<file path="config.mk">
export PLATFORM = ihp-sg13g2
export DESIGN_NAME = rfg_axis_protocol_initiator
export DESIGN_NICKNAME = d
export VERILOG_FILES = /design/src/rtl/rfg_protocol_pkg.sv /design/src/rtl/rfg_axis_protocol_initiator.sv
export SDC_FILE = /design/constraint.sdc
export NUM_CORES = 1
export LEC_CHECK = 0
export BUFFER_PORTS_ARGS = -buffer_cell sg13g2_buf_2
export CAP_MARGIN = 0
export CORE_MARGIN = 30
export CORE_UTILIZATION = 45
export DETAILED_ROUTE_END_ITERATION = 7
export PLACE_DENSITY = 0.69
export SLEW_MARGIN = 30
export SYNTH_ARGS = -nofsm -noshare
export SYNTH_HDL_FRONTEND = slang
export SYNTH_SLANG_ARGS = --single-unit
</file>
<file path="constraint.sdc">
create_clock -name aclk -period 1.5 [get_ports aclk]
set_input_delay 0.3 -clock aclk [delete_from_list [all_inputs] [get_ports aclk]]
set_output_delay 0.3 -clock aclk [all_outputs]
set_load 0.01 [all_outputs]
</file>
<file path="src/rtl/rfg_protocol_pkg.sv">
// Types and byte-order helpers for the RFG byte protocol.
// Both the initiator and the target blocks import this package.
package rfg_protocol_pkg;

    typedef struct packed {
        logic [3:0] vchannel;
        logic       rsvd;
        logic       address_increment;
        logic       read;
        logic       write;
    } header_t;

    typedef enum logic [2:0] {
        IDLE,
        HEADER,
        ADDRESS,
        LENA,
        LENB,
        WRITE_DATA,
        READ_WAIT
    } state_t;

    localparam int unsigned BYTE_HEADER  = 0;
    localparam int unsigned BYTE_ADDRESS = 1;
    localparam int unsigned BYTE_LEN_LSB = 2;
    localparam int unsigned BYTE_LEN_MSB = 3;

    function automatic header_t make_header(input logic write, input logic incr,
                                            input logic [3:0] vch);
        header_t h;
        h.vchannel          = vch;
        h.rsvd              = 1'b0;
        h.address_increment = incr;
        h.read              = ~write;
        h.write             = write;
        return h;
    endfunction

    function automatic logic [7:0] frame_byte(input int unsigned idx, input header_t hdr,
                                              input logic [7:0] addr, input logic [15:0] len);
        case (idx)
            BYTE_HEADER:  return hdr;
            BYTE_ADDRESS: return addr;
            BYTE_LEN_LSB: return len[7:0];
            default:      return len[15:8];
        endcase
    endfunction

endpackage

</file>
<file path="src/rtl/rfg_axis_protocol_initiator.sv">
// Initiator end of the RFG byte protocol: serialises register commands onto an
// AXIS master and returns read-response bytes on an unbuffered response port.
module rfg_axis_protocol_initiator
    import rfg_protocol_pkg::*;
#(
    parameter logic [7:0]          TARGET_DEST  = 8'd0,
    parameter int unsigned         ID_WIDTH     = 8,
    parameter logic [ID_WIDTH-1:0] SOURCE_ID    = '0,
    parameter int unsigned         RESP_TIMEOUT = 65535
) (
    input  logic                aclk,
    input  logic                aresetn,
    input  logic                cmd_valid,
    output logic                cmd_ready,
    input  logic                cmd_write,
    input  logic                cmd_incr,
    input  logic [3:0]          cmd_vchannel,
    input  logic [7:0]          cmd_address,
    input  logic [15:0]         cmd_length,
    input  logic [7:0]          wr_data,
    input  logic                wr_valid,
    output logic                wr_ready,
    output logic [7:0]          m_axis_tdata,
    output logic                m_axis_tvalid,
    input  logic                m_axis_tready,
    output logic                m_axis_tlast,
    output logic [ID_WIDTH-1:0] m_axis_tid,
    output logic [7:0]          m_axis_tdest,
    input  logic [7:0]          s_axis_tdata,
    input  logic                s_axis_tvalid,
    output logic                s_axis_tready,
    input  logic                s_axis_tlast,
    input  logic [ID_WIDTH-1:0] s_axis_tid,
    output logic [7:0]          rd_data,
    output logic                rd_valid,
    input  logic                rd_ready,
    output logic                rd_last,
    output logic                busy,
    output logic                err_length,
    output logic                err_timeout,
    output logic                err_tid
);

    localparam logic [15:0] TIMEOUT_LAST = 16'(RESP_TIMEOUT - 1);

    state_t      state, next_state;
    header_t     hdr_q, cmd_hdr;
    logic [7:0]  addr_q;
    logic [15:0] remaining;
    logic [15:0] tcnt;
    logic [7:0]  tdata_q;
    logic        tvalid_q, tlast_q;

    logic cmd_hs, m_hs, wr_hs, s_hs, tid_ok, resp_timeout;

    assign cmd_hdr      = make_header(cmd_write, cmd_incr, cmd_vchannel);
    assign cmd_hs       = cmd_valid && cmd_ready;
    assign m_hs         = tvalid_q && m_axis_tready;
    assign wr_hs        = wr_valid && wr_ready;
    assign s_hs         = s_axis_tvalid && s_axis_tready;
    assign tid_ok       = (s_axis_tid == ID_WIDTH'(hdr_q.vchannel));
    // Fires on the edge at which the idle count would reach RESP_TIMEOUT.
    assign resp_timeout = (state == READ_WAIT) && !s_hs && (tcnt == TIMEOUT_LAST);

    assign m_axis_tdata  = tdata_q;
    assign m_axis_tvalid = tvalid_q;
    assign m_axis_tlast  = tlast_q;
    assign m_axis_tid    = SOURCE_ID;
    assign m_axis_tdest  = TARGET_DEST;

    always_ff @(posedge aclk or negedge aresetn) begin
        if (!aresetn) state <= IDLE;
        else          state <= next_state;
    end

    always_comb begin
        next_state = state;
        unique case (state)
            IDLE:       if (cmd_hs && cmd_length != '0) next_state = HEADER;
            HEADER:     if (m_hs) next_state = ADDRESS;
            ADDRESS:    if (m_hs) next_state = LENA;
            LENA:       if (m_hs) next_state = LENB;
            LENB:       if (m_hs) next_state = hdr_q.write ? WRITE_DATA : READ_WAIT;
            WRITE_DATA: if (m_hs && tlast_q) next_state = IDLE;
            READ_WAIT: begin
                if (s_hs && tid_ok && (remaining == 16'd1 || s_axis_tlast)) next_state = IDLE;
                else if (resp_timeout)                                      next_state = IDLE;
            end
            default:    next_state = IDLE;
        endcase
    end

    // The first payload byte may load while the length MSB is being accepted,
    // which keeps the frame at one byte per cycle under full throughput.
    always_comb begin
        cmd_ready     = (state == IDLE);
        busy          = (state != IDLE);
        wr_ready      = (!tvalid_q || m_axis_tready) && (remaining != '0) &&
                        ((state == WRITE_DATA) || (state == LENB && hdr_q.write));
        s_axis_tready = (state == READ_WAIT) ? rd_ready : 1'b1;
        rd_data       = s_axis_tdata;
        rd_valid      = (state == READ_WAIT) && s_axis_tvalid && tid_ok;
        rd_last       = (state == READ_WAIT) && (remaining == 16'd1);
    end

    always_ff @(posedge aclk or negedge aresetn) begin
        if (!aresetn) begin
            hdr_q       <= '0;
            addr_q      <= '0;
            remaining   <= '0;
            tcnt        <= '0;
            tdata_q     <= '0;
            tvalid_q    <= 1'b0;
            tlast_q     <= 1'b0;
            err_length  <= 1'b0;
            err_tid     <= 1'b0;
            err_timeout <= 1'b0;
        end else begin
            err_length  <= 1'b0;
            err_tid     <= 1'b0;
            err_timeout <= 1'b0;
            unique case (state)
                IDLE: begin
                    if (cmd_hs) begin
                        hdr_q     <= cmd_hdr;
                        addr_q    <= cmd_address;
                        remaining <= cmd_length;
                        if (cmd_length == '0) begin
                            err_length <= 1'b1;
                        end else begin
                            tdata_q  <= frame_byte(BYTE_HEADER, cmd_hdr, cmd_address, cmd_length);
                            tvalid_q <= 1'b1;
                            tlast_q  <= 1'b0;
                        end
                    end
                end
                HEADER:  if (m_hs) tdata_q <= frame_byte(BYTE_ADDRESS, hdr_q, addr_q, remaining);
                ADDRESS: if (m_hs) tdata_q <= frame_byte(BYTE_LEN_LSB, hdr_q, addr_q, remaining);
                LENA: begin
                    if (m_hs) begin
                        tdata_q <= frame_byte(BYTE_LEN_MSB, hdr_q, addr_q, remaining);
                        tlast_q <= hdr_q.read;
                    end
                end
                LENB, WRITE_DATA: begin
                    if (wr_hs) begin
                        tdata_q   <= wr_data;
                        tvalid_q  <= 1'b1;
                        tlast_q   <= (remaining == 16'd1);
                        remaining <= remaining - 16'd1;
                    end else if (m_hs) begin
                        tvalid_q <= 1'b0;
                        tlast_q  <= 1'b0;
                    end
                end
                READ_WAIT: begin
                    if (s_hs) begin
                        tcnt <= '0;
                        if (!tid_ok) begin
                            err_tid <= 1'b1;
                        end else begin
                            if (remaining != '0) remaining <= remaining - 16'd1;
                            if (s_axis_tlast && remaining != 16'd1) err_length <= 1'b1;
                        end
                    end else if (resp_timeout) begin
                        tcnt        <= '0;
                        err_timeout <= 1'b1;
                    end else if (tcnt != '1) begin
                        tcnt <= tcnt + 16'd1;
                    end
                end
                default: ;
            endcase
        end
    end

endmodule
</file>
==> flow_summary.json, run 1 <==
{
  "path_clk_slew_ns": 0.03,
  "start_util": 0.453,
  "yosys.area_share.simple": 0.238,
  "ant_nets": 0,
  "grt_overflow": 0,
  "slew_headroom": 0.862,
  "power_leakage_nw": 516,
  "fp.coreArea_um2": 16500,
  "wl_per_cell_um": 27.5,
  "hold_viol": 0,
  "synth_seq_cells": 62,
  "h-tree-depth": 4,
  "grt_pass1_wl_mm": 27.4,
  "gp_congestion": 0.530,
  "dieWidth_um": 189,
  "taps": 0,
  "synth-compound-area-share": 0.180,
  "crit_arrival_ns": 1.24,
  "max_freq_ghz": 0.648,
  "finalPower_mw": 7.30,
  "fin_nets": 720,
  "drv_slew": 0,
  "hp-class": "in -> reg",
  "grt_pass1_vias": 4126,
  "drv_fanout": 1,
  "antenna_found_initial": 0,
  "synth_xor_area_frac": 0.00778,
  "cts_tree": "done",
  "synth-seq-area-share": 0.407,
  "setup_ws_ns": -0.0420,
  "peakVddDrop_uv": 16100,
  "muxShareOfSynthArea": 0.0698,
  "cp-end-kind": "primary output",
  "firstDrtPassIters": 4,
  "violations": "max-fanout violations, negative setup slack",
  "crit_required_ns": 1.20,
  "clock_skew_ns": 0.00535,
  "synthDistinctLibCells": 35,
  "io-pin-count": 105,
  "routed_wl_mm": 18.1,
  "clock_latency_ns": 0.33,
  "cp_max_fo": 3,
  "vias_per_cell": 6.30,
  "yosysTopAreaCell": "dfrbpq_1",
  "drive_gt1_frac": 0.211,
  "root_buffer": "buf_4",
  "worst_slew_pin_slew_ns": 0.347,
  "fin_setup_tns_ns": -0.0526,
  "vias": 4145,
  "holdWs_ns": 0.161,
  "dp_slack_ns": -0.0833,
  "antennaDiodeCount": 0,
  "grt_max_degree": 17,
  "avgSynthCellArea_um2": 14.7,
  "setup_viol": 2,
  "grtUsageTotal": 0.0677,
  "period_minus_slack_ns": 1.54,
  "cap_violations": 0,
  "yosys-top-cells-area": "dfrbpq_1 (41%), o21ai_1 (11%), nand2_1 (5.4%)",
  "yosysWarningCount": 1,
  "clk_path_buf_depth": 2,
  "numCtsBuffers": 17,
  "rows": 34,
  "critical_path_class": "reg -> out",
  "mappedNetlistArea_um2": 7460,
  "hpwl_mm": 14.8,
  "synth_comb_area_leader": "simple AND/OR/NAND/NOR gates",
  "start_kind": "register",
  "period_share": 1.03,
  "powerDensity_nw_per_um2": 814,
  "outcome": "complete, but fails checks",
  "fp.dieH_um": 189,
  "dieArea_um2": 35600,
  "clock-sinks": 62,
  "nFillCells": 946,
  "drt-initial-drc-count": 210,
  "yosysTopAreaCellShare": 0.407,
  "rsz0062_at_grt": "yes",
  "postSynthCellCount": 506,
  "portBuffers": 72,
  "post-route-drc-count": 0,
  "synth_ff_type": "dfrbpq_1",
  "syn_to_final_growth_pct": 20.2,
  "postLayoutCoreUtil": 0.545
}
-- state kept, by name (all words and copies together), names as in the netlist --
signal         count
m_axis_tdata       8
m_axis_tlast       1
err_timeout        1
hdr_q              6
err_tid            1
tcnt              16
remaining         16
err_length         1
addr_q             8
state              3
m_axis_tvalid      1
-- Yosys cell counts (7+ instances only) --
master and number:
a21o_1 13, mux2_1 14, nor2b_1 7, nor2_1 24, dfrbpq_1 62, buf_2 12
o21ai_1 88, nand4_1 9, nand3_1 22, buf_1 40, or2_1 7, mux4_1 7
inv_1 20, nor4_1 11, nor3_1 25, a22oi_1 7, a21oi_1 22, nand2b_1 16
nand2_1 56
-- critical path, stage by stage (launching register included) --
cell and delay, ns:
dfrbpq_1 0.18, or4_1 0.23, buf_1 0.10, nand2b_1 0.12, or2_1 0.16, nor2_2 0.05, buf_2 0.09
-- power by group --
part	total (mW)	internal, mW	switching, mW
sequential	3.36	3.09	0.269
combinational	2.66	1.24	1.41
clock	1.28	0.806	0.475
total	7.30	5.14	2.16
-- repair_timing --
action	CTS	global route
pin swaps	5	6
setup buffers	8	9
gates resized for setup	8	14
setup endpoints to repair	3	24
hold buffers	0	0
-- cell families (layout without fill, tap and decap cells) --
family,count (synthesis),count (layout)
DFF,62,62
other,1,16
muxes,21,21
buffers and inverters,82,219
and+or+nand+nor,199,199
AOI/OAI and AO/OA,137,137
xor gates and xnor gates,4,4
-- routing by layer --
layer	global-route usage	wire length [um]
Metal2	0.168	9310
Metal3	0.108	8120
Metal4	0.000740	692
Metal5	0	4
-- cell usage in the layout, fill, tap and decap left out, types with 7 or more instances in the layout --
master     n
a21o_1    13
a21oi_1   22
a22oi_1    7
buf_1     82
buf_2     87
buf_4      9
buf_8     19
dfrbpq_1  54
dfrbpq_2   8
inv_1     21
mux2_1    14
mux4_1     7
nand2_1   54
nand2b_1  16
nand3_1   22
nand4_1    9
nor2_1    21
nor2b_1    7
nor3_1    25
nor4_1    11
o21ai_1   88
or2_1      7
tielo     16
-- area by class of cell --
class	count	area, um^2	share of cell area
Multi-Input combinational cell	361	3720	0.414
Sequential cell	62	3050	0.340
Timing Repair Buffer	180	1570	0.175
Clock buffer	17	392	0.0437
Tie cell	16	116	0.0129
Inverter	20	111	0.0123
Clock inverter	2	10.9	0.00121
-- stage by stage --
step,instance area [um^2],cells
6_report,8970,658
4_1_cts,8870,649
3_5_place_dp,8390,623
5_1_grt,8970,658
2_1_floorplan,7570,521
3_3_place_gp,8390,623
-- final timing paths --
| kind | start | to | slack, ns | depth (start not counted) |
|---|---|---|---|---|
| max in group asynchronous | aresetn | addr_q[0] | 0.86 | 3 |
| min reg2reg | tcnt[15] | tcnt[15] | 0.28 | 2 |
| max | remaining[13] | rd_last | -0.04 | 6 |
| max reg2reg | remaining[8] | remaining[4] | 0.09 | 8 |
| min | cmd_write | hdr_q[1] | 0.16 | 2 |
| min in group asynchronous | aresetn | m_axis_tlast | 0.23 | 1 |
Note: power is estimated with default switching activity, not from simulation.
==> inputs of run 2 (changes only) <==
--- a/config.mk
+++ b/config.mk
@@ -7,6 +7,7 @@
 export LEC_CHECK = 0
 export BUFFER_PORTS_ARGS = -buffer_cell sg13g2_buf_2
 export CAP_MARGIN = 0
+export CORE_ASPECT_RATIO = 0.75
 export CORE_MARGIN = 30
 export CORE_UTILIZATION = 45
 export DETAILED_ROUTE_END_ITERATION = 7
==> flow_summary.json, run 2 (synthesis results as in run 1) <==
{
  "outcome": "complete, but fails checks",
  "violations": "max-fanout violations",
  "taps": 0,
  "io-pin-count": 105,
  "gp_congestion": 0.544,
  "portBuffers": 72,
  "fp.dieH_um": 172,
  "cts_hold_buf": 0,
  "nFillCells": 903,
  "drv_slew": 0,
  "peakVddDrop_uv": 23300,
  "setup_ws_ns": 0.0177,
  "post-route-drc-count": 0,
  "dp_slack_ns": -0.0466,
  "antennaDiodeCount": 0,
  "grt_overflow": 0,
  "cap_violations": 0,
  "holdWs_ns": 0.202,
  "period_minus_slack_ns": 1.48,
  "cp-end-kind": "primary output",
  "share_comb_of_total_power": 0.320,
  "rsz0062_at_grt": "yes",
  "vias_per_cell": 6.50,
  "rows": 29,
  "p_int_mw": 5.88,
  "fin_nets": 720,
  "slew_headroom": 0.883,
  "clock_skew_ns": 0.00336,
  "switchingPower_mw": 2.36,
  "clock-sinks": 62,
  "grt_max_degree": 17,
  "endpoint": "rd_last",
  "antenna_found_initial": 0,
  "reg2reg_depth": 8,
  "mostFrequentLayoutCell": "o21ai_1",
  "ant_nets": 0,
  "power_leakage_nw": 490,
  "drv_fanout": 1,
  "dp_cells": 620,
  "reg2reg_from": "state[1]",
  "start_util": 0.459,
  "pwr-share-clk": 0.268,
  "start_kind": "register",
  "dieArea_um2": 35800,
  "reg2reg_slack_ns": 0.10,
  "reg_top3": "remaining: 16 flops, tcnt: 16 flops",
  "crit_arrival_ns": 1.18,
  "cts_tree": "done",
  "max_freq_ghz": 0.675,
  "root_buffer": "buf_8",
  "wl_per_cell_um": 29.6,
  "period_share": 0.988,
  "fp.coreArea_um2": 16300,
  "setup_viol": 0,
  "syn_to_final_growth_pct": 25.1,
  "drive_gt1_frac": 0.210,
  "vias": 4279,
  "swShare": 0.286,
  "dieWidth_um": 209,
  "cp_max_fo": 3,
  "routed_wl_mm": 19.5,
  "crit_required_ns": 1.20,
  "drt-initial-drc-count": 302,
  "path_clk_slew_ns": 0.03,
  "critical_path_class": "reg -> out",
  "clk_path_buf_depth": 2,
  "fin_cells": 658,
  "layout_common_cells": "o21ai_1 (88), buf_1 (87), buf_2 (86)",
  "hp-class": "in -> reg",
  "firstDrtPassIters": 5,
  "grt_pass1_wl_mm": 28.7,
  "numCtsBuffers": 17,
  "seqPwrFrac": 0.412,
  "postLayoutCoreUtil": 0.574,
  "worst_slew_pin_slew_ns": 0.293,
  "r2r_end": "state[0]",
  "hpwl_mm": 15.7,
  "grt_pass1_vias": 4257,
  "powerDensity_nw_per_um2": 883,
  "h-tree-depth": 4,
  "hold_viol": 0,
  "clock_latency_ns": 0.29,
  "crit_start": "remaining[5]",
  "grtUsageTotal": 0.0717
}
-- run 2: how the worst min path moves through the flow --
stage | depth (start not counted) | startpoint | slack [ns] | to
CTS | 2 | cmd_address[6] | 0.19 | addr_q[6]
detailed placement | 2 | m_axis_tdata[0] | 0.28 | m_axis_tdata[0]
floorplan | 2 | tcnt[12] | 0.26 | tcnt[12]
global route | 2 | cmd_address[6] | 0.18 | addr_q[6]
finish | 2 | cmd_address[6] | 0.20 | addr_q[6]
global placement | 2 | m_axis_tdata[1] | 0.27 | m_axis_tdata[1]
-- run 2: metrics by stage --
| stage | TNS, ns | total power, mW | area [um^2] |
|---|---|---|---|
| 2_1_floorplan | 0 | 5.17 | 7570 |
| 3_3_place_gp | -0.133 | 5.78 | 8320 |
| 3_5_place_dp | -0.224 | 5.87 | 8320 |
| 4_1_cts | 0 | 8.16 | 9180 |
| 5_1_grt | -0.156 | 8.58 | 9330 |
| 6_report | 0 | 8.24 | 9330 |
-- run 2: final cells by class --
type / count / area (um^2) / area share
Inverter: 20 / 111 / 0.0119
Sequential cell: 62 / 3050 / 0.327
Multi-Input combinational cell: 361 / 3750 / 0.402
Clock buffer: 17 / 749 / 0.0803
Tie cell: 16 / 116 / 0.0124
Clock inverter: 2 / 10.9 / 0.00117
Timing Repair Buffer: 180 / 1540 / 0.165
-- run 2: power by group through the flow --
stage / sequential (mW) / combinational [mW] / clock (mW)
after CTS: 3.39 / 2.55 / 2.23
after floorplan: 3.31 / 1.86 / 0
after detailed placement: 3.38 / 2.49 / 0
after global routing: 3.44 / 2.85 / 2.29
final: 3.39 / 2.63 / 2.21
after global placement: 3.37 / 2.42 / 0
-- run 2: critical path: stages, from the launching register on --
cell and delay [ns]:
dfrbpq_2 0.18, nor4_2 0.13, buf_2 0.13, nand4_1 0.13, or2_1 0.15, nor2_2 0.06
buf_2 0.09
-- run 2: repair_timing --
item                                    in CTS  in global routing
endpoints found under the setup margin       4                 16
gates resized for setup                     13                 10
pin swaps                                    6                 10
setup buffers                                6                 13
-- run 2: per-layer routing --
layer | wire length [um] | global-route usage
Metal4 | 842 | 0.000250
Metal3 | 9450 | 0.124
Metal5 | 23 | 0
Metal2 | 9170 | 0.166
==> inputs of run 3 (changes only) <==
--- a/config.mk
+++ b/config.mk
@@ -5,13 +5,13 @@
 export SDC_FILE = /design/constraint.sdc
 export NUM_CORES = 1
 export LEC_CHECK = 0
-export BUFFER_PORTS_ARGS = -buffer_cell sg13g2_buf_2
 export CAP_MARGIN = 0
 export CORE_ASPECT_RATIO = 0.75
 export CORE_MARGIN = 30
 export CORE_UTILIZATION = 45
 export DETAILED_ROUTE_END_ITERATION = 7
-export PLACE_DENSITY = 0.69
+export DONT_BUFFER_PORTS = 1
+export PLACE_DENSITY = 0.61
 export SLEW_MARGIN = 30
 export SYNTH_ARGS = -nofsm -noshare
 export SYNTH_HDL_FRONTEND = slang
==> flow_summary.json, run 3 (synthesis results as in run 1) <==
{
  "outcome": "complete, but fails checks",
  "violations": "max-fanout violations",
  "drt-initial-drc-count": 239,
  "setup_viol": 0,
  "pwr-share-clk": 0.275,
  "io-pin-count": 105,
  "seqPwrFrac": 0.421,
  "period_share": 0.988,
  "clk_path_buf_depth": 2,
  "grt_max_degree": 63,
  "dp_cells": 540,
  "portBuffers": 0,
  "power_leakage_nw": 529,
  "rows": 29,
  "ant_nets": 0,
  "hold_viol": 0,
  "clock_latency_ns": 0.30,
  "taps": 0,
  "worst_slew_pin_slew_ns": 0.336,
  "wl_per_cell_um": 32.1,
  "reg_top3": "remaining: 16 flops, tcnt: 16 flops",
  "fin_nets": 631,
  "cts_tree": "done",
  "grt_pass1_wl_mm": 27.1,
  "grt_pass1_vias": 3921,
  "fin_cells": 569,
  "rsz0062_at_grt": "yes",
  "fin_area_um2": 8530,
  "max_freq_ghz": 0.674,
  "h-tree-depth": 4,
  "clock-sinks": 62,
  "antennaDiodeCount": 0,
  "numCtsBuffers": 17,
  "layout_common_cells": "o21ai_1 (88), buf_1 (71), dfrbpq_1 (62)",
  "gp_congestion": 0.537,
  "vias": 3896,
  "route.metal4.wl_um": 518,
  "dieWidth_um": 209,
  "routed_wl_mm": 18.2,
  "drv_slew": 0,
  "hp-class": "in -> reg",
  "grtUsageTotal": 0.0689,
  "root_buffer": "buf_8",
  "share_comb_of_total_power": 0.304,
  "start_util": 0.459,
  "fin_setup_tns_ns": 0,
  "antenna_found_initial": 0,
  "swShare": 0.280,
  "critical_path_class": "reg -> out",
  "switchingPower_mw": 2.25,
  "p_int_mw": 5.79,
  "cp_max_fo": 2,
  "powerDensity_nw_per_um2": 943,
  "period_minus_slack_ns": 1.48,
  "syn_to_final_growth_pct": 14.3,
  "path_clk_slew_ns": 0.03,
  "cap_violations": 0,
  "post-route-drc-count": 0,
  "postLayoutCoreUtil": 0.524,
  "cp-end-kind": "primary output",
  "vias_per_cell": 6.85,
  "slew_headroom": 0.866,
  "fp.coreArea_um2": 16300,
  "peakVddDrop_uv": 26000,
  "grt_overflow": 0,
  "firstDrtPassIters": 4,
  "crit_required_ns": 1.20,
  "placed_area_um2": 7620,
  "clock_skew_ns": 0.0106,
  "dr_wl_metal3_mm": 9.43,
  "wl_metal2_mm": 8.30,
  "dieArea_um2": 35800,
  "crit_arrival_ns": 1.18,
  "hpwl_mm": 14.6,
  "drv_fanout": 1,
  "drive_gt1_frac": 0.0931,
  "holdWs_ns": 0.106,
  "mostFrequentLayoutCell": "o21ai_1",
  "fp.dieH_um": 172,
  "start_kind": "register"
}
[run 3: what timing repair did]
item,4_1_cts,5_1_grt
gates cloned,0,0
hold buffers,0,0
pin swaps,2,5
endpoints found under the setup margin,3,20
resized for setup,6,8
setup buffers,3,7
[run 3: path summary, 6_finish.rpt]
check                              startpoint         endpoint  slack (ns)  depth (start not counted)
min in group asynchronous             aresetn          tcnt[0]        0.12                          0
worst min register to register       tcnt[15]         tcnt[15]        0.29                          2
max in group asynchronous             aresetn         hdr_q[0]        1.33                          0
worst max-delay path            remaining[13]          rd_last        0.02                          5
worst max register to register  remaining[14]  m_axis_tdata[7]        0.09                          9
worst min-delay path                cmd_write         hdr_q[1]        0.11                          1
[run 3: power groups by stage]
stage	Combinational, mW	Sequential, mW	Clock [mW]
3_5_place_dp	2.34	3.41	0
5_1_grt	2.67	3.45	2.29
3_3_place_gp	2.30	3.41	0
4_1_cts	2.38	3.40	2.23
6_report	2.45	3.39	2.21
2_1_floorplan	1.86	3.31	0
[run 3: worst max-delay path, cell delays in order (launching register included)]
cell	delay [ns]
dfrbpq_1	0.17
or4_1	0.25
buf_2	0.10
nand2b_1	0.10
or2_1	0.15
nor2_2	0.11
[run 3: final cells by class]
class,count,area [um^2]
flip-flops and latches,62,3040
fillers,946,7730
tie cells,16,116
repair buffers,91,771
clock buffers,17,749
inverters,20,109
multi-input cells,361,3730
clock inverters,2,10.9
[run 3: routing by layer]
| metal | part of all wire | global-route usage | up-vias |
|---|---|---|---|
| Metal5 | 0 | 0 | - |
| Metal4 | 0.028 | 0.000125 | 0 |
| Metal3 | 0.52 | 0.128 | 124 |
| Metal2 | 0.45 | 0.150 | 1849 |
| Metal1 | - | - | 1923 |
[run 3: metrics by stage]
stage               total power, mW  setup slack (ns)
detailed placement             5.76           0.00317
finish                         8.04            0.0173
CTS                            8.01           -0.0109
global route                   8.41           -0.0579
global placement               5.70            0.0671
floorplan                      5.17             0.223
